### src/rtl/decode_ctrl_stage_pkg.sv
// Shared decode definitions for the ID stage and the ALU control unit:
// opcode values, ALU operation codes, one-hot function codes, the bubble
// function code and the ID/EX register layout.
package decode_ctrl_stage_pkg;

    // Primary opcodes carried in instr[31:26]
    localparam logic [5:0] OP_RTYPE = 6'b000000;
    localparam logic [5:0] OP_ADDI  = 6'b000001;
    localparam logic [5:0] OP_SUBI  = 6'b000010;
    localparam logic [5:0] OP_ANDI  = 6'b000011;
    localparam logic [5:0] OP_ORI   = 6'b000100;
    localparam logic [5:0] OP_LW    = 6'b000101;
    localparam logic [5:0] OP_SW    = 6'b000110;
    localparam logic [5:0] OP_BEQ   = 6'b000111;
    localparam logic [5:0] OP_J     = 6'b001000;

    // ALU operation codes; ALU_FUNC defers to the func field
    localparam logic [2:0] ALU_ADD  = 3'b000;
    localparam logic [2:0] ALU_SUB  = 3'b001;
    localparam logic [2:0] ALU_AND  = 3'b010;
    localparam logic [2:0] ALU_OR   = 3'b011;
    localparam logic [2:0] ALU_FUNC = 3'b111;

    // One-hot R-type function codes
    localparam logic [6:0] FUNC_ADD = 7'b0000001;
    localparam logic [6:0] FUNC_SUB = 7'b0000010;
    localparam logic [6:0] FUNC_AND = 7'b0000100;
    localparam logic [6:0] FUNC_OR  = 7'b0001000;
    localparam logic [6:0] FUNC_SLT = 7'b0010000;
    localparam logic [6:0] FUNC_NOP = 7'b0100000;
    localparam logic [6:0] FUNC_SLL = 7'b1000000;

    // Function code carried by every non-R-type instruction and by bubbles
    localparam logic [6:0] FUNC_BUBBLE = FUNC_NOP;

    // Combinational decode result for one opcode
    typedef struct packed {
        logic [2:0] alu_op;
        logic [6:0] func;
        logic       reg_write;
        logic       mem_read;
        logic       mem_write;
        logic       alu_src;
        logic       reg_dst;
        logic       branch;
        logic       jump;
        logic       illegal;
        logic       uses_rt;
    } dec_t;

    // ID/EX pipeline register contents
    typedef struct packed {
        logic       ex_valid;
        logic [2:0] alu_op;
        logic [6:0] func;
        logic [4:0] rs;
        logic [4:0] rt;
        logic [4:0] rd;
        logic       reg_write;
        logic       mem_read;
        logic       mem_write;
        logic       alu_src;
        logic       reg_dst;
        logic       branch;
        logic       jump;
        logic       illegal;
    } id_ex_t;

    // Bubble value of the ID/EX register, optionally flagged as illegal
    function automatic id_ex_t id_ex_bubble(input logic illegal);
        id_ex_t b;
        b          = '0;
        b.alu_op   = ALU_ADD;
        b.func     = FUNC_BUBBLE;
        b.illegal  = illegal;
        return b;
    endfunction

endpackage

### src/rtl/decode_ctrl_stage_if.sv
// IF/ID inputs, stall/flush controls and the registered ID/EX outputs of
// the decode stage, grouped as one bus.
interface decode_ctrl_stage_if;
    logic        if_valid;
    logic [31:0] instr;
    logic        ex_stall;
    logic        flush;
    logic        id_stall;
    logic        ex_valid;
    logic [2:0]  alu_op;
    logic [6:0]  func;
    logic [4:0]  rs;
    logic [4:0]  rt;
    logic [4:0]  rd;
    logic        reg_write;
    logic        mem_read;
    logic        mem_write;
    logic        alu_src;
    logic        reg_dst;
    logic        branch;
    logic        jump;
    logic        illegal;

    // Pipeline side driving the decode stage
    modport master (
        output if_valid, instr, ex_stall, flush,
        input  id_stall, ex_valid, alu_op, func, rs, rt, rd,
        input  reg_write, mem_read, mem_write, alu_src, reg_dst,
        input  branch, jump, illegal
    );

    // Decode stage itself
    modport slave (
        input  if_valid, instr, ex_stall, flush,
        output id_stall, ex_valid, alu_op, func, rs, rt, rd,
        output reg_write, mem_read, mem_write, alu_src, reg_dst,
        output branch, jump, illegal
    );
endinterface

### src/rtl/decode_ctrl_stage_op_decoder.sv
// Combinational opcode decode table. Unknown opcodes raise illegal and
// leave every control bit clear.
module op_decoder
    import decode_ctrl_stage_pkg::*;
(
    input  logic [5:0] opcode,
    input  logic [6:0] func_field,
    output dec_t       dec
);

    // Translate the opcode into ALU/memory/writeback control bits
    always_comb begin
        dec        = '0;
        dec.alu_op = ALU_ADD;
        dec.func   = FUNC_BUBBLE;
        case (opcode)
            OP_RTYPE: begin
                dec.alu_op    = ALU_FUNC;
                dec.func      = func_field;
                dec.reg_write = 1'b1;
                dec.reg_dst   = 1'b1;
                dec.uses_rt   = 1'b1;
            end
            OP_ADDI: begin
                dec.alu_op    = ALU_ADD;
                dec.alu_src   = 1'b1;
                dec.reg_write = 1'b1;
            end
            OP_SUBI: begin
                dec.alu_op    = ALU_SUB;
                dec.alu_src   = 1'b1;
                dec.reg_write = 1'b1;
            end
            OP_ANDI: begin
                dec.alu_op    = ALU_AND;
                dec.alu_src   = 1'b1;
                dec.reg_write = 1'b1;
            end
            OP_ORI: begin
                dec.alu_op    = ALU_OR;
                dec.alu_src   = 1'b1;
                dec.reg_write = 1'b1;
            end
            OP_LW: begin
                dec.alu_op    = ALU_ADD;
                dec.alu_src   = 1'b1;
                dec.mem_read  = 1'b1;
                dec.reg_write = 1'b1;
            end
            OP_SW: begin
                dec.alu_op    = ALU_ADD;
                dec.alu_src   = 1'b1;
                dec.mem_write = 1'b1;
                dec.uses_rt   = 1'b1;
            end
            OP_BEQ: begin
                dec.alu_op    = ALU_SUB;
                dec.branch    = 1'b1;
                dec.uses_rt   = 1'b1;
            end
            OP_J: begin
                dec.alu_op    = ALU_ADD;
                dec.jump      = 1'b1;
            end
            default: begin
                dec.illegal   = 1'b1;
            end
        endcase
    end

endmodule

### src/rtl/decode_ctrl_stage.sv
// Instruction decode stage: decodes the IF/ID instruction, detects
// load-use hazards against the instruction in EX, and owns the ID/EX
// pipeline register with flush/stall/bubble handling.
module decode_ctrl_stage
    import decode_ctrl_stage_pkg::*;
(
    input  logic              clk,
    input  logic              rst,
    decode_ctrl_stage_if.slave bus
);

    logic [5:0] opcode_s;
    logic [4:0] rs_s;
    logic [4:0] rt_s;
    logic [4:0] rd_s;
    logic [6:0] func_field_s;
    logic       unused_instr_s;
    dec_t       dec_s;
    logic       hazard_s;
    id_ex_t     id_ex_r;
    id_ex_t     id_ex_nxt_s;

    assign opcode_s       = bus.instr[31:26];
    assign rs_s           = bus.instr[25:21];
    assign rt_s           = bus.instr[20:16];
    assign rd_s           = bus.instr[15:11];
    assign func_field_s   = bus.instr[6:0];
    assign unused_instr_s = ^bus.instr[10:7];

    op_decoder u_op_decoder (
        .opcode     (opcode_s),
        .func_field (func_field_s),
        .dec        (dec_s)
    );

    // Load in EX whose destination feeds a source of the ID instruction
    always_comb begin
        hazard_s = 1'b0;
        if (id_ex_r.ex_valid && id_ex_r.mem_read && bus.if_valid &&
            (id_ex_r.rt != 5'd0)) begin
            hazard_s = (id_ex_r.rt == rs_s) ||
                       (dec_s.uses_rt && (id_ex_r.rt == rt_s));
        end else begin
            hazard_s = 1'b0;
        end
    end

    // A flush cancels the hazard stall since the ID instruction is squashed
    assign bus.id_stall = bus.ex_stall | (hazard_s & ~bus.flush);

    // Next ID/EX contents: flush, then EX hold, then hazard bubble, then load
    always_comb begin
        id_ex_nxt_s = id_ex_r;
        if (bus.flush) begin
            id_ex_nxt_s = id_ex_bubble(1'b0);
        end else if (bus.ex_stall) begin
            id_ex_nxt_s = id_ex_r;
        end else if (hazard_s) begin
            id_ex_nxt_s = id_ex_bubble(1'b0);
        end else if (bus.if_valid) begin
            if (dec_s.illegal) begin
                id_ex_nxt_s = id_ex_bubble(1'b1);
            end else begin
                id_ex_nxt_s.ex_valid  = 1'b1;
                id_ex_nxt_s.alu_op    = dec_s.alu_op;
                id_ex_nxt_s.func      = dec_s.func;
                id_ex_nxt_s.rs        = rs_s;
                id_ex_nxt_s.rt        = rt_s;
                id_ex_nxt_s.rd        = rd_s;
                id_ex_nxt_s.reg_write = dec_s.reg_write;
                id_ex_nxt_s.mem_read  = dec_s.mem_read;
                id_ex_nxt_s.mem_write = dec_s.mem_write;
                id_ex_nxt_s.alu_src   = dec_s.alu_src;
                id_ex_nxt_s.reg_dst   = dec_s.reg_dst;
                id_ex_nxt_s.branch    = dec_s.branch;
                id_ex_nxt_s.jump      = dec_s.jump;
                id_ex_nxt_s.illegal   = 1'b0;
            end
        end else begin
            id_ex_nxt_s = id_ex_bubble(1'b0);
        end
    end

    // ID/EX register; reset drops any held instruction at once
    always_ff @(posedge clk or posedge rst) begin
        if (rst) begin
            id_ex_r <= id_ex_bubble(1'b0);
        end else begin
            id_ex_r <= id_ex_nxt_s;
        end
    end

    assign bus.ex_valid  = id_ex_r.ex_valid;
    assign bus.alu_op    = id_ex_r.alu_op;
    assign bus.func      = id_ex_r.func;
    assign bus.rs        = id_ex_r.rs;
    assign bus.rt        = id_ex_r.rt;
    assign bus.rd        = id_ex_r.rd;
    assign bus.reg_write = id_ex_r.reg_write;
    assign bus.mem_read  = id_ex_r.mem_read;
    assign bus.mem_write = id_ex_r.mem_write;
    assign bus.alu_src   = id_ex_r.alu_src;
    assign bus.reg_dst   = id_ex_r.reg_dst;
    assign bus.branch    = id_ex_r.branch;
    assign bus.jump      = id_ex_r.jump;
    assign bus.illegal   = id_ex_r.illegal;

endmodule

### src/flat_wrapper.sv
// flat-port wrapper written by rule: the top's interface ports become plain ports
module decode_ctrl_stage_flat import decode_ctrl_stage_pkg::*;
  (clk, rst, bus_if_valid, bus_instr, bus_ex_stall, bus_flush, bus_id_stall, bus_ex_valid, bus_alu_op, bus_func, bus_rs, bus_rt, bus_rd, bus_reg_write, bus_mem_read, bus_mem_write, bus_alu_src, bus_reg_dst, bus_branch, bus_jump, bus_illegal);
  decode_ctrl_stage_if bus_i ();
  input  logic clk;
  input  logic rst;
  input wire logic [$bits(bus_i.if_valid)-1:0] bus_if_valid;
  input wire logic [$bits(bus_i.instr)-1:0] bus_instr;
  input wire logic [$bits(bus_i.ex_stall)-1:0] bus_ex_stall;
  input wire logic [$bits(bus_i.flush)-1:0] bus_flush;
  output wire logic [$bits(bus_i.id_stall)-1:0] bus_id_stall;
  output wire logic [$bits(bus_i.ex_valid)-1:0] bus_ex_valid;
  output wire logic [$bits(bus_i.alu_op)-1:0] bus_alu_op;
  output wire logic [$bits(bus_i.func)-1:0] bus_func;
  output wire logic [$bits(bus_i.rs)-1:0] bus_rs;
  output wire logic [$bits(bus_i.rt)-1:0] bus_rt;
  output wire logic [$bits(bus_i.rd)-1:0] bus_rd;
  output wire logic [$bits(bus_i.reg_write)-1:0] bus_reg_write;
  output wire logic [$bits(bus_i.mem_read)-1:0] bus_mem_read;
  output wire logic [$bits(bus_i.mem_write)-1:0] bus_mem_write;
  output wire logic [$bits(bus_i.alu_src)-1:0] bus_alu_src;
  output wire logic [$bits(bus_i.reg_dst)-1:0] bus_reg_dst;
  output wire logic [$bits(bus_i.branch)-1:0] bus_branch;
  output wire logic [$bits(bus_i.jump)-1:0] bus_jump;
  output wire logic [$bits(bus_i.illegal)-1:0] bus_illegal;
  assign bus_i.if_valid = bus_if_valid;
  assign bus_i.instr = bus_instr;
  assign bus_i.ex_stall = bus_ex_stall;
  assign bus_i.flush = bus_flush;
  assign bus_id_stall = bus_i.id_stall;
  assign bus_ex_valid = bus_i.ex_valid;
  assign bus_alu_op = bus_i.alu_op;
  assign bus_func = bus_i.func;
  assign bus_rs = bus_i.rs;
  assign bus_rt = bus_i.rt;
  assign bus_rd = bus_i.rd;
  assign bus_reg_write = bus_i.reg_write;
  assign bus_mem_read = bus_i.mem_read;
  assign bus_mem_write = bus_i.mem_write;
  assign bus_alu_src = bus_i.alu_src;
  assign bus_reg_dst = bus_i.reg_dst;
  assign bus_branch = bus_i.branch;
  assign bus_jump = bus_i.jump;
  assign bus_illegal = bus_i.illegal;
  decode_ctrl_stage u_core (.clk(clk), .rst(rst), .bus(bus_i));
endmodule
### config.mk
export PLATFORM = ihp-sg13g2
export DESIGN_NAME = decode_ctrl_stage_flat
export DESIGN_NICKNAME = d
export VERILOG_FILES = /design/src/rtl/decode_ctrl_stage_pkg.sv /design/src/rtl/decode_ctrl_stage_if.sv /design/src/rtl/decode_ctrl_stage_op_decoder.sv /design/src/rtl/decode_ctrl_stage.sv /design/src/flat_wrapper.sv
export SDC_FILE = /design/constraint.sdc
export NUM_CORES = 1
export LEC_CHECK = 0
export ABC_AREA = 1
export BUFFER_PORTS_ARGS = -buffer_cell sg13g2_buf_4
export CAP_MARGIN = 15
export CORE_UTILIZATION = 25
export CTS_CLUSTER_DIAMETER = 120
export DETAILED_ROUTE_END_ITERATION = 8
export PLACE_DENSITY = 0.54
export SLEW_MARGIN = 10
export SYNTH_ARGS = -nofsm -noshare
export SYNTH_HDL_FRONTEND = slang
export SYNTH_HIERARCHICAL = 1
export SYNTH_SLANG_ARGS = --single-unit
### constraint.sdc
create_clock -name clk -period 2.06 [get_ports clk]
set_clock_uncertainty 0.15 [all_clocks]
set_input_delay 0.412 -clock clk [delete_from_list [all_inputs] [get_ports clk]]
set_output_delay 0.412 -clock clk [all_outputs]
set_load 0.02 [all_outputs]
Yosys cells after proc, flatten, opt, wreduce, memory -nomap -nowiden
Index checks and enable logic that the tools add are counted.
W data, S select, Z words.
{"block": "op_classes", "reduce_logical": 12, "n_eq_ne": 11, "n_bitwise": 3, "mux": 16}
{"operator": "$mux W34", "n": 5}
{"operator": "$eq A6 B3 Y1 const B", "n": 4}
{"operator": "$eq A6 B2 Y1 const B", "n": 2}
{"operator": "$pmux W3 S4", "n": 1}
{"operator": "$reduce_or A6 Y1", "n": 2}
{"operator": "$eq A5 B5 Y1", "n": 2}
{"operator": "$mux W1", "n": 9}
{"operator": "$reduce_or A9 Y1", "n": 1}
{"operator": "$mux W7", "n": 1}
{"operator": "$eq A6 B1 Y1 const B", "n": 1}
{"operator": "$eq A6 B4 Y1 const B", "n": 1}
{"operator": "$logic_not A6 Y1", "n": 1}
{"operator": "$reduce_bool A5 Y1", "n": 1}
{"operator": "$logic_and A1 B1 Y1", "n": 4}
{"operator": "$reduce_or A3 Y1", "n": 1}
{"operator": "$ne A2 B1 Y1 const B", "n": 1}
{"operator": "$reduce_or A2 Y1", "n": 1}
{"operator": "$and A1 B1 Y1", "n": 1}
{"operator": "$logic_or A1 B1 Y1", "n": 1}
{"operator": "$not A1 Y1", "n": 1}
{"operator": "$or A1 B1 Y1", "n": 1}
{"block": "totals", "inputBits": 37, "output_inout_bits": 35, "elab_cells": 56, "register_bits": 34}

Logic depth before layout (Yosys ltp)
Gate-level depths: netlist of the first run.
{"block": "depth", "word_depth": 9, "depth_mapped": 14, "mapped_depth_nobuf": 13}

Cells and area by module
The synthesis of the first run kept the hierarchy.
{"module": "decode_ctrl_stage", "seq_area_each_um2": 1665.6, "instances": 1, "cells_per_inst": 193, "area_each_um2": 3021.0}
{"module": "op_decoder", "seq_area_each_um2": 0.0, "instances": 1, "cells_per_inst": 44, "area_each_um2": 352.0}

Worst setup path before layout of the first run
Ideal clock, no wire load.
{"block": "synth_timing", "path_type": "in2out", "startpoint": "in bus_instr[30]", "endpoint": "out bus_id_stall", "arrival_time_ns": 1.430, "cell_stages": 12, "required_ns": 1.498, "n_path_buf": 1, "slack_ns": 0.068, "cell_sequence": "nor2_2 -> nand2_1 -> nor2_2 -> nor2_1 -> nand2_1 -> nand2_1 -> nor2_1 -> nand3_1 -> nand2_1 -> nand2_2 -> buf_4 -> o21ai_1"}
{"item": "from (decl)", "line": "flat_wrapper.sv:8", "text": "input wire logic [$bits(bus_i.instr)-1:0] bus_instr;"}
{"item": "to (decl)", "line": "flat_wrapper.sv:11", "text": "output wire logic [$bits(bus_i.id_stall)-1:0] bus_id_stall;"}

==> flow_summary_export.csv, run 1 <==
group,metric,value,unit
setup_path,cp_top_family,"simple AND/OR/NAND/NOR gates",
detailed_routing,wl_metal2,4.30,mm
pwr,vdd_drop_max,0.00292,V
synthesis,syn_nets,274,
pwr,powerDensity,292,nW/um2
synthesis,syn_area,3370,um2
sta,setup_violations,0,
setup_path,crit_top_cell,"nand2_1",
sta,hold_viol_final,0,
synthesis,postSynthAreaPerCell,14.2,um2
layout,drive_gt1_frac,0.272,
cts,cts_made_buffers,9,
setup_path,worstSetupStartpointType,"input port",
synthesis,yosysTopAreaCell,"dfrbpq_1",
cts,cts-htree-levels,3,
die,initial_core_util,0.257,
place,place_area,4460,um2
die,die_height,151,um
cts,clk_pin_slew,0.04,ns
sta,worst-slew-pin-transition,0.279,ns
detailed_routing,wirelength,8.27,mm
setup_path,critPathBufInv,3,
die,core-area,13100,um2
sta,fanout_violations,0,
flow_run,maxCapViolations,0,
cts,ctsHoldBuffers,0,
detailed_routing,avgRoutedWirePerCell,24.5,um
place,gp_congestion,0.507,
die,row_count,30,
place,dp_slack,0.0435,ns
synthesis,yosys_warnings,5,
pwr,leakage,549,nW
setup_path,required,1.50,ns
setup_path,cp_cell_sequence,"buf_4 -> inv_2 -> nor2_2 -> nand2_2 -> nor2_2 -> nor2_1 -> nand2_1 -> nand2_1 -> nor2_1 -> nand3_1 -> nand2_1 -> nand2_2 -> o21ai_1 -> buf_4",
cts,root_buffer,"buf_4",
synthesis,synth_cells,237,
detailed_routing,vias,1841,
layout,mostFrequentLayoutCells,"nand2_1 (85), buf_4 (76), nand4_1 (34), dfrbpq_1 (34), buf_1 (30)",
sta,finalCritPeriodShare,0.960,
layout,final_area,4650,um2
synthesis,synth_area_leaders,"dfrbpq_1 (49%), nand2_1 (19%), nand4_1 (11%)",
synthesis,synth_cell_types,19,
sta,timing.final.ws_setup,0.0814,ns
global_route,grt_pass1_vias,1917,
global_route,antenna_found_initial,0,
setup_path,path_class,"input port to output pin",
sta,max_freq,0.505,GHz
detailed_routing,drt_iter0_markers,72,
global_route,grt_max_degree,9,
detailed_routing,wl_metal4,52,um
sta,report.final.slew_viol_count,0,
synthesis,synth.top_cell.area_share,0.494,
cts,insertion_delay,0.23,ns
layout,fill_cells,886,
place,dp_hpwl,6.61,mm
die,pin_count,72,
detailed_routing,route.metal3.wl,3.92,mm
synthesis,seq_area_frac_synth,0.494,
layout,fin_nets,371,
cts,clkSinkCount,34,
cts,cts_buffer_depth,2,
setup_path,max_stage_delay,0.13,ns
sta,relSlewSlack,0.889,
status,outcome,"complete, no violations",
sta,period_needed,1.98,ns
layout,register_area,1670,um2
die,taps,0,
setup_path,arrival,1.42,ns
cts,cts_tree,"built",
layout,synthToLayoutAreaGrowth,37.9,%
place,port_buffers,67,
layout,final_common_cell,"nand2_1",
die,chipWidth,151,um
worst_hold_path,hold_path_class,"register to register",
synthesis,ys_ff_latch,34,
global_route,grt_pass1_wl,12.5,mm
place,dpl.cell_count,322,
setup_path,crit_fanout,3,
detailed_routing,via_per_inst,5.45,
global_route,grtUsageTotal,0.0509,
detailed_routing,drtPass1Iterations,4,
setup_path,worstSetupEndpointType,"output pin",
global_route,gr-total-overflow,0,
die,die_area,22800,um2
layout,diodes,0,
detailed_routing,drc,0,
layout,multi_input_area,1510,um2
setup_path,cp_slowest_cell,"buf_4",
layout,final_cell_count_no_fill,338,
detailed_routing,detail-route-antenna-nets,0,
[sequential cells by signal, summed over array words and instances (netlist names)]
| register | cells |
|---|---|
| u_core/bus.alu_op | 3 |
| u_core/bus.alu_src | 1 |
| u_core/bus.branch | 1 |
| u_core/bus.ex_valid | 1 |
| u_core/bus.func | 7 |
| u_core/bus.illegal | 1 |
| u_core/bus.jump | 1 |
| u_core/bus.mem_read | 1 |
| u_core/bus.mem_write | 1 |
| u_core/bus.rd | 5 |
| u_core/bus.reg_dst | 1 |
| u_core/bus.reg_write | 1 |
| u_core/bus.rs | 5 |
| u_core/bus.rt | 5 |
[metal layers]
layer / vias to the layer above / track usage / part of all wire
Metal3: 17 / 0.0845 / 0.47
Metal4: 0 / 0 / 0.0063
Metal1: 1001 / - / -
Metal2: 823 / 0.123 / 0.52
Metal5: - / 0 / 0
[tightest hold or removal path, cell delays in order (launching register included)]
cell and delay (ns):
dfrbpq_1 0.18, nand2_1 0.04, nand2_1 0.04
[synth_stat cells]
cell type	number
xor2_1	2
nand2_1	87
a21oi_1	1
nand2b_1	2
dfrbpq_1	34
nand3_1	8
nor3_1	2
nor2b_1	8
nand4_1	34
inv_2	2
o21ai_1	2
nor2_2	4
nand2_2	1
nor2_1	15
nand3b_1	1
xnor2_1	5
inv_1	15
buf_1	11
buf_4	3
[path summary, 6_finish.rpt]
| path | depth (start not counted) | slack (ns) | endpoint | start |
|---|---|---|---|---|
| max | 14 | 0.08 | bus_id_stall | bus_instr[28] |
| min | 2 | 0.15 | u_core/bus.func[5]$_DFFE_PP1P_ | u_core/bus.func[5]$_DFFE_PP1P_ |
| max reg2reg | 9 | 0.58 | u_core/bus.rd[2]$_DFFE_PP0P_ | u_core/bus.rt[0]$_DFFE_PP0P_ |
| min reg2reg | 2 | 0.15 | u_core/bus.func[5]$_DFFE_PP1P_ | u_core/bus.func[5]$_DFFE_PP1P_ |
| max in group asynchronous | 4 | 0.97 | u_core/bus.rs[3]$_DFFE_PP0P_ | rst |
| min in group asynchronous | 2 | 0.33 | u_core/bus.rd[1]$_DFFE_PP0P_ | rst |
[layout make-up]
class                           count  share of cell area
Clock buffer                        9              0.0281
Inverter                           17              0.0207
Sequential cell                    34               0.358
Multi-Input combinational cell    172               0.324
Clock inverter                      6             0.00702
Timing Repair Buffer              100               0.262
[cell families after synthesis]
logic type | after synthesis | synth area share
buf+inv | 31 | 0.0651
xor+xnor | 7 | 0.0301
compound gates | 3 | 0.00807
flops | 34 | 0.494
simple gates | 162 | 0.403
[metrics by stage]
| stage | hold slack [ns] | util | TNS (ns) | total power, mW |
|---|---|---|---|---|
| CTS | 0.149 | 0.352 | 0 | 1.37 |
| detailed placement | 0.138 | 0.340 | 0 | 1.03 |
| global placement | 0.134 | 0.340 | 0 | 1.03 |
| global route | 0.163 | 0.355 | -0.00431 | 1.41 |
| floorplan | 0.121 | - | 0 | 0.963 |
| finish | 0.147 | 0.355 | 0 | 1.36 |
[power breakdown]
part           internal [mW]  switching, mW
combinational         0.0575         0.0612
sequential             0.899        0.00347
clock                  0.169          0.169
total                   1.13          0.233
[repair_timing]
action                     in CTS  in global routing
setup endpoints to repair       0                  1
resized for setup               0                  6
setup buffers                   0                  1
Note: power is estimated with default switching activity, not from simulation.
==> inputs of run 2 (changes only) <==
- CORE_UTILIZATION: 25 -> 45
- CTS_BUF_LIST: default -> sg13g2_buf_4
- PLACE_DENSITY: 0.54 -> 0.85
- clock period: 2.06 -> 1.75 ns (I/O delays scaled with it)
==> run 2 against run 1 <==
Compared with the run above: the run now ends with setup timing unresolved; sequential power increased by 18%; combinational power rose by 54%; cell area rose by 15%; via count grew 26%; first-iteration DRC count rose by 85%; register-to-register slack got worse by 0.31 ns; worst hold slack worse by 0.0039 ns; critical path depth rose by 6; sequential share of layout area fell by 4.6 points; highest routed layer is now Metal5.
==> flow_summary_export.csv, run 2 (same netlist as run 1, synthesis figures left out) <==
group,metric,value,unit
worst_hold_path,hold_depth,3,
cts,cts_buffer_depth,2,
layout,fill_cells,311,
layout,register_area,1670,um2
layout,mostFrequentLayoutCells,"nand2_1 (82), buf_1 (81), buf_4 (76)",
detailed_routing,drt_iter0_markers,133,
sta,fanout_violations,0,
sta,relSlewSlack,0.927,
global_route,gr-total-overflow,0,
layout,final_common_cell,"nand2_1",
detailed_routing,detail-route-antenna-nets,0,
worst_hold_path,hp-start,"bus_instr[15]",
sta,setup_violations,33,
detailed_routing,wl_metal2,4.76,mm
detailed_routing,vias,2323,
die,die_height,122,um
setup_path,arrival,1.83,ns
setup_path,crit_fanout,8,
cts,clkSinkCount,34,
global_route,antenna_found_initial,0,
detailed_routing,drc,0,
sta,period_needed,1.88,ns
sta,report.final.slew_viol_count,0,
layout,final_core_util,0.748,
pwr,fin_total_pwr,1.64,mW
sta,worst-slew-pin-transition,0.183,ns
flow_run,maxCapViolations,0,
global_route,grtUsageTotal,0.0871,
global_route,grt_pass1_vias,2259,
detailed_routing,wl_metal4,909,um
place,gp_congestion,0.514,
die,taps,0,
setup_path,r2r_end,"u_core/bus.alu_src$_DFFE_PP0P_",
place,dp_hpwl,6.40,mm
place,port_buffers,67,
setup_path,regToRegStartpoint,"u_core/bus.rt[1]$_DFFE_PP0P_",
layout,diodes,0,
layout,fin_nets,436,
detailed_routing,avgRoutedWirePerCell,24.3,um
die,die_area,14800,um2
layout,largest_reg_flops,7,
status,outcome,"finished with violations",
detailed_routing,wirelength,9.79,mm
setup_path,required,1.70,ns
sta,hold_viol_final,0,
detailed_routing,drtPass1Iterations,4,
pwr,vdd_drop_max,0.00487,V
sta,rsz0062_at_grt,"yes",
global_route,grt_max_degree,9,
die,core-area,7150,um2
layout,multi_input_area,1540,um2
setup_path,worstSetupStartpointType,"input port",
global_route,grt_pass1_wl,14.1,mm
setup_path,reg2regPathDepth,11,
die,pin_count,72,
layout,synthToLayoutAreaGrowth,58.5,%
sta,tns,-2.38,ns
sta,max_freq,0.533,GHz
detailed_routing,via_per_inst,5.76,
cts,insertion_delay,0.23,ns
worst_hold_path,min_delay_worst_endpoint,"u_core/bus.rd[4]$_DFFE_PP0P_",
status,violations,"setup timing",
sta,timing.final.ws_setup,-0.127,ns
sta,finalCritPeriodShare,1.07,
pwr,powerDensity,306,nW/um2
setup_path,rrSetupSlack,0.27,ns
place,dpl.cell_count,342,
worst_hold_path,hold_path_class,"input port to register",
cts,root_buffer,"buf_4",
die,chipWidth,122,um
pwr,leakage,159,nW
cts,clk_pin_slew,0.04,ns
setup_path,path_class,"input port to register",
setup_path,worstSetupEndpointType,"register",
cts,cts_made_buffers,9,
die,row_count,22,
cts,cts_tree,"built",
layout,final_cell_count_no_fill,403,
detailed_routing,route.metal3.wl,4.12,mm
cts,cts-htree-levels,3,
die,initial_core_util,0.472,
layout,drive_gt1_frac,0.285,
==> run 2: report_power, final <==
group / switching (mW) / internal [mW]
Clock: 0.193 / 0.198
Sequential: 0.00433 / 1.06
Combinational: 0.0854 / 0.0971
==> run 2: critical path, cell delays in order <==
cell     delay (ns)
buf_16         0.05
inv_8          0.02
nor2_2         0.07
nand2_2        0.09
buf_1          0.08
buf_1          0.06
buf_1          0.06
buf_1          0.07
buf_1          0.07
buf_1          0.07
buf_1          0.09
nor2_2         0.09
nor2_2         0.06
nand2_2        0.05
nor2_2         0.05
nor2_2         0.07
buf_8          0.09
buf_4          0.11
nand4_1        0.15
nand2_1        0.06
==> run 2: how the worst max path moves through the flow <==
| stage | start | endpoint | slack (ns) |
|---|---|---|---|
| after detailed placement | bus_instr[28] | bus_id_stall | -0.09 |
| after global placement | bus_instr[28] | bus_id_stall | -0.06 |
| final | bus_instr[28] | u_core/bus.func[4]$_DFFE_PP0P_ | -0.13 |
| after global routing | bus_instr[31] | bus_id_stall | -0.21 |
| after floorplan | bus_instr[31] | bus_id_stall | -0.08 |
| after CTS | bus_instr[30] | bus_id_stall | -0.05 |
==> run 2: layout make-up <==
class,instances,area share
multi-input cells,172,0.289
flip-flops and latches,34,0.312
clock buffers,9,0.0244
clock inverters,6,0.00611
repair buffers,165,0.349
inverters,17,0.0200
==> run 2: timing repair <==
action	in CTS	in global routing
setup endpoints to repair	1	35
pin swaps	14	26
hold buffers	0	0
gates resized for setup	9	28
setup buffers	40	13
==> run 2: through the flow <==
step                      hold WS, ns  setup slack (ns)  instance area, um2
final                           0.143            -0.127                5350
after global routing            0.130            -0.214                5350
after CTS                       0.138           -0.0455                5140
after detailed placement        0.138           -0.0875                4620
after global placement          0.135           -0.0560                4620
after floorplan                 0.121           -0.0802                3400
==> run 2: routing by layer <==
| layer | part of all wire | global-route usage |
|---|---|---|
| Metal5 | 0.00041 | 0 |
| Metal2 | 0.49 | 0.217 |
| Metal4 | 0.093 | 0.0129 |
| Metal3 | 0.42 | 0.130 |
==> inputs of run 3 (changes only) <==
--- a/config.mk
+++ b/config.mk
@@ -14,5 +14,5 @@
 export DETAILED_ROUTE_END_ITERATION = 8
 export PLACE_DENSITY = 0.85
-export SLEW_MARGIN = 10
+export SLEW_MARGIN = 20
 export SYNTH_ARGS = -nofsm -noshare
 export SYNTH_HDL_FRONTEND = slang
==> constraint.sdc (replaced) <==
create_clock -name clk -period 1.75 [get_ports clk]
set_clock_uncertainty 0.15 [all_clocks]
set_input_delay 0.525 -clock clk [delete_from_list [all_inputs] [get_ports clk]]
set_output_delay 0.525 -clock clk [all_outputs]
set_load 0.02 [all_outputs]
==> run 3 against run 2 <==
Compared with the run above: the flow still finishes with violations (setup timing); die area unchanged; routed wire length decreased by 10%; worst hold slack better by 0.0082 ns; setup slack worse by 0.25 ns; count of clock-buffer cells in the layout did not move; register-to-register slack lost 0.03 ns; clock power about the same; power decreased by 1.0%; sequential power about the same; largest power group unchanged.
==> flow_summary_export.csv, run 3 (same netlist as run 1, synthesis figures left out) <==
group,metric,value,unit
layout,drive_gt1_frac,0.290,
sta,fanout_violations,0,
die,die_area,14800,um2
global_route,antenna_found_initial,0,
cts,cts-htree-levels,3,
setup_path,arrival,1.45,ns
layout,diodes,0,
cts,clk_pin_slew,0.04,ns
sta,timing.final.ws_setup,-0.380,ns
sta,hold_viol_final,0,
cts,clkSinkCount,34,
pwr,powerDensity,306,nW/um2
setup_path,crit_fanout,4,
cts,cts_tree,"built",
pwr,fin_total_pwr,1.62,mW
setup_path,cp-endpoint,"bus_id_stall",
global_route,grt_max_degree,9,
setup_path,worstSetupStartpoint,"bus_instr[30]",
die,pin_count,72,
die,die_height,122,um
sta,relSlewSlack,0.908,
cts,ctsHoldBuffers,0,
global_route,grt_pass1_wl,12.3,mm
status,violations,"setup timing",
sta,finalCritPeriodShare,1.22,
setup_path,worstSetupStartpointType,"input port",
layout,fin_nets,406,
setup_path,rrSetupSlack,0.24,ns
setup_path,r2r_end,"u_core/bus.func[4]$_DFFE_PP0P_",
global_route,gr-total-overflow,0,
die,initial_core_util,0.472,
detailed_routing,wl_metal2,4.60,mm
place,gp_congestion,0.514,
pwr,vdd_drop_max,0.00457,V
detailed_routing,drc,0,
place,dp_slack,-0.418,ns
sta,max_freq,0.470,GHz
setup_path,worstSetupEndpointType,"output pin",
detailed_routing,wirelength,8.82,mm
detailed_routing,drtPass1Iterations,4,
detailed_routing,avgRoutedWirePerCell,23.6,um
layout,largest_reg_flops,7,
layout,final_common_cell,"nand2_1",
layout,synthToLayoutAreaGrowth,57.1,%
cts,insertion_delay,0.22,ns
flow_run,maxCapViolations,0,
sta,period_needed,2.13,ns
layout,mostFrequentLayoutCells,"nand2_1 (85), buf_4 (74), buf_1 (50)",
die,taps,0,
status,outcome,"finished with violations",
detailed_routing,via_per_inst,5.54,
place,dp_hpwl,6.40,mm
sta,worst-slew-pin-transition,0.231,ns
sta,rsz0062_at_grt,"yes",
place,port_buffers,67,
die,chipWidth,122,um
detailed_routing,wl_metal4,493,um
detailed_routing,detail-route-antenna-nets,0,
detailed_routing,route.metal3.wl,3.72,mm
cts,root_buffer,"buf_4",
sta,report.final.slew_viol_count,0,
detailed_routing,vias,2066,
worst_hold_path,hold_path_class,"register to register",
sta,setup_violations,20,
global_route,grtUsageTotal,0.0751,
setup_path,required,1.07,ns
setup_path,path_class,"input port to output pin",
pwr,leakage,163,nW
global_route,grt_pass1_vias,1987,
setup_path,regToRegStartpoint,"u_core/bus.rt[4]$_DFFE_PP0P_",
cts,cts_made_buffers,9,
die,core-area,7150,um2
setup_path,reg2regPathDepth,14,
cts,cts_buffer_depth,2,
die,row_count,22,
detailed_routing,drt_iter0_markers,216,
## run 3: cell count changes in the layout (fill, tap and decap cells not counted), moves of 3 or more
cell     delta
buf_8       +5
nand2_1     +3
buf_1      -31
nor2_2      -5
buf_2       -6
buf_16      +4
nand2_2     -3
nor2_1      +5
## run 3: layer usage
metal | GRT usage | share of wire
Metal2 | 0.187 | 0.52
Metal3 | 0.121 | 0.42
Metal4 | 0 | 0.056
Metal5 | 0 | 0
## run 3: worst min path at each step
stage / end / slack (ns) / start / cells after the start
after CTS: u_core/bus.rd[4]$_DFFE_PP0P_ / 0.15 / u_core/bus.rd[4]$_DFFE_PP0P_ / 2
final: u_core/bus.rd[3]$_DFFE_PP0P_ / 0.15 / u_core/bus.rd[3]$_DFFE_PP0P_ / 2
after global routing: u_core/bus.rd[4]$_DFFE_PP0P_ / 0.16 / u_core/bus.rd[4]$_DFFE_PP0P_ / 2
after detailed placement: u_core/bus.reg_write$_DFFE_PP0P_ / 0.14 / u_core/bus.reg_write$_DFFE_PP0P_ / 2
after global placement: u_core/bus.rd[3]$_DFFE_PP0P_ / 0.14 / u_core/bus.rd[3]$_DFFE_PP0P_ / 2
after floorplan: u_core/bus.func[5]$_DFFE_PP1P_ / 0.12 / u_core/bus.func[5]$_DFFE_PP1P_ / 2
## run 3: layout make-up
class / count / area [um2]
inverter: 17 / 99.8
clock buffer: 9 / 131
sequential: 34 / 1670
fill: 319 / 1850
clock inverter: 6 / 32.7
timing repair buffer: 135 / 1860
multi-input combinational: 172 / 1510
## run 3: what timing repair did
| item | 4_1_cts | 5_1_grt |
|---|---|---|
| pin swaps | 7 | 7 |
| setup buffers | 2 | 6 |
| endpoints found under the setup margin | 12 | 21 |
| resized for setup | 8 | 28 |
## run 3: critical path: stages
cell	delay (ns)
buf_16	0.06
nor2_2	0.10
nand2_2	0.08
nor2_2	0.08
nor2_2	0.04
nand2_1	0.04
nand2_1	0.05
nor2_1	0.06
nand3_1	0.08
nand2_1	0.06
nand2_2	0.07
o21ai_1	0.10
buf_4	0.12
## run 3: metrics by stage
step                cell area [um2]  TNS [ns]  hold WS, ns  utilization  std cells
detailed placement             4740     -7.61        0.139        0.664        350
CTS                            4970    -0.472        0.153        0.696        367
global placement               4740     -6.26        0.135        0.664        350
floorplan                      3400    -0.430        0.121            -        237
global route                   5300     -3.34        0.161        0.742        373
finish                         5300     -1.39        0.151        0.742        373
## run 3: report_power, final
group	switching, mW	total, mW	internal (mW)
clock	0.193	0.392	0.199
sequential	0.00418	1.06	1.06
combinational	0.0777	0.166	0.0878
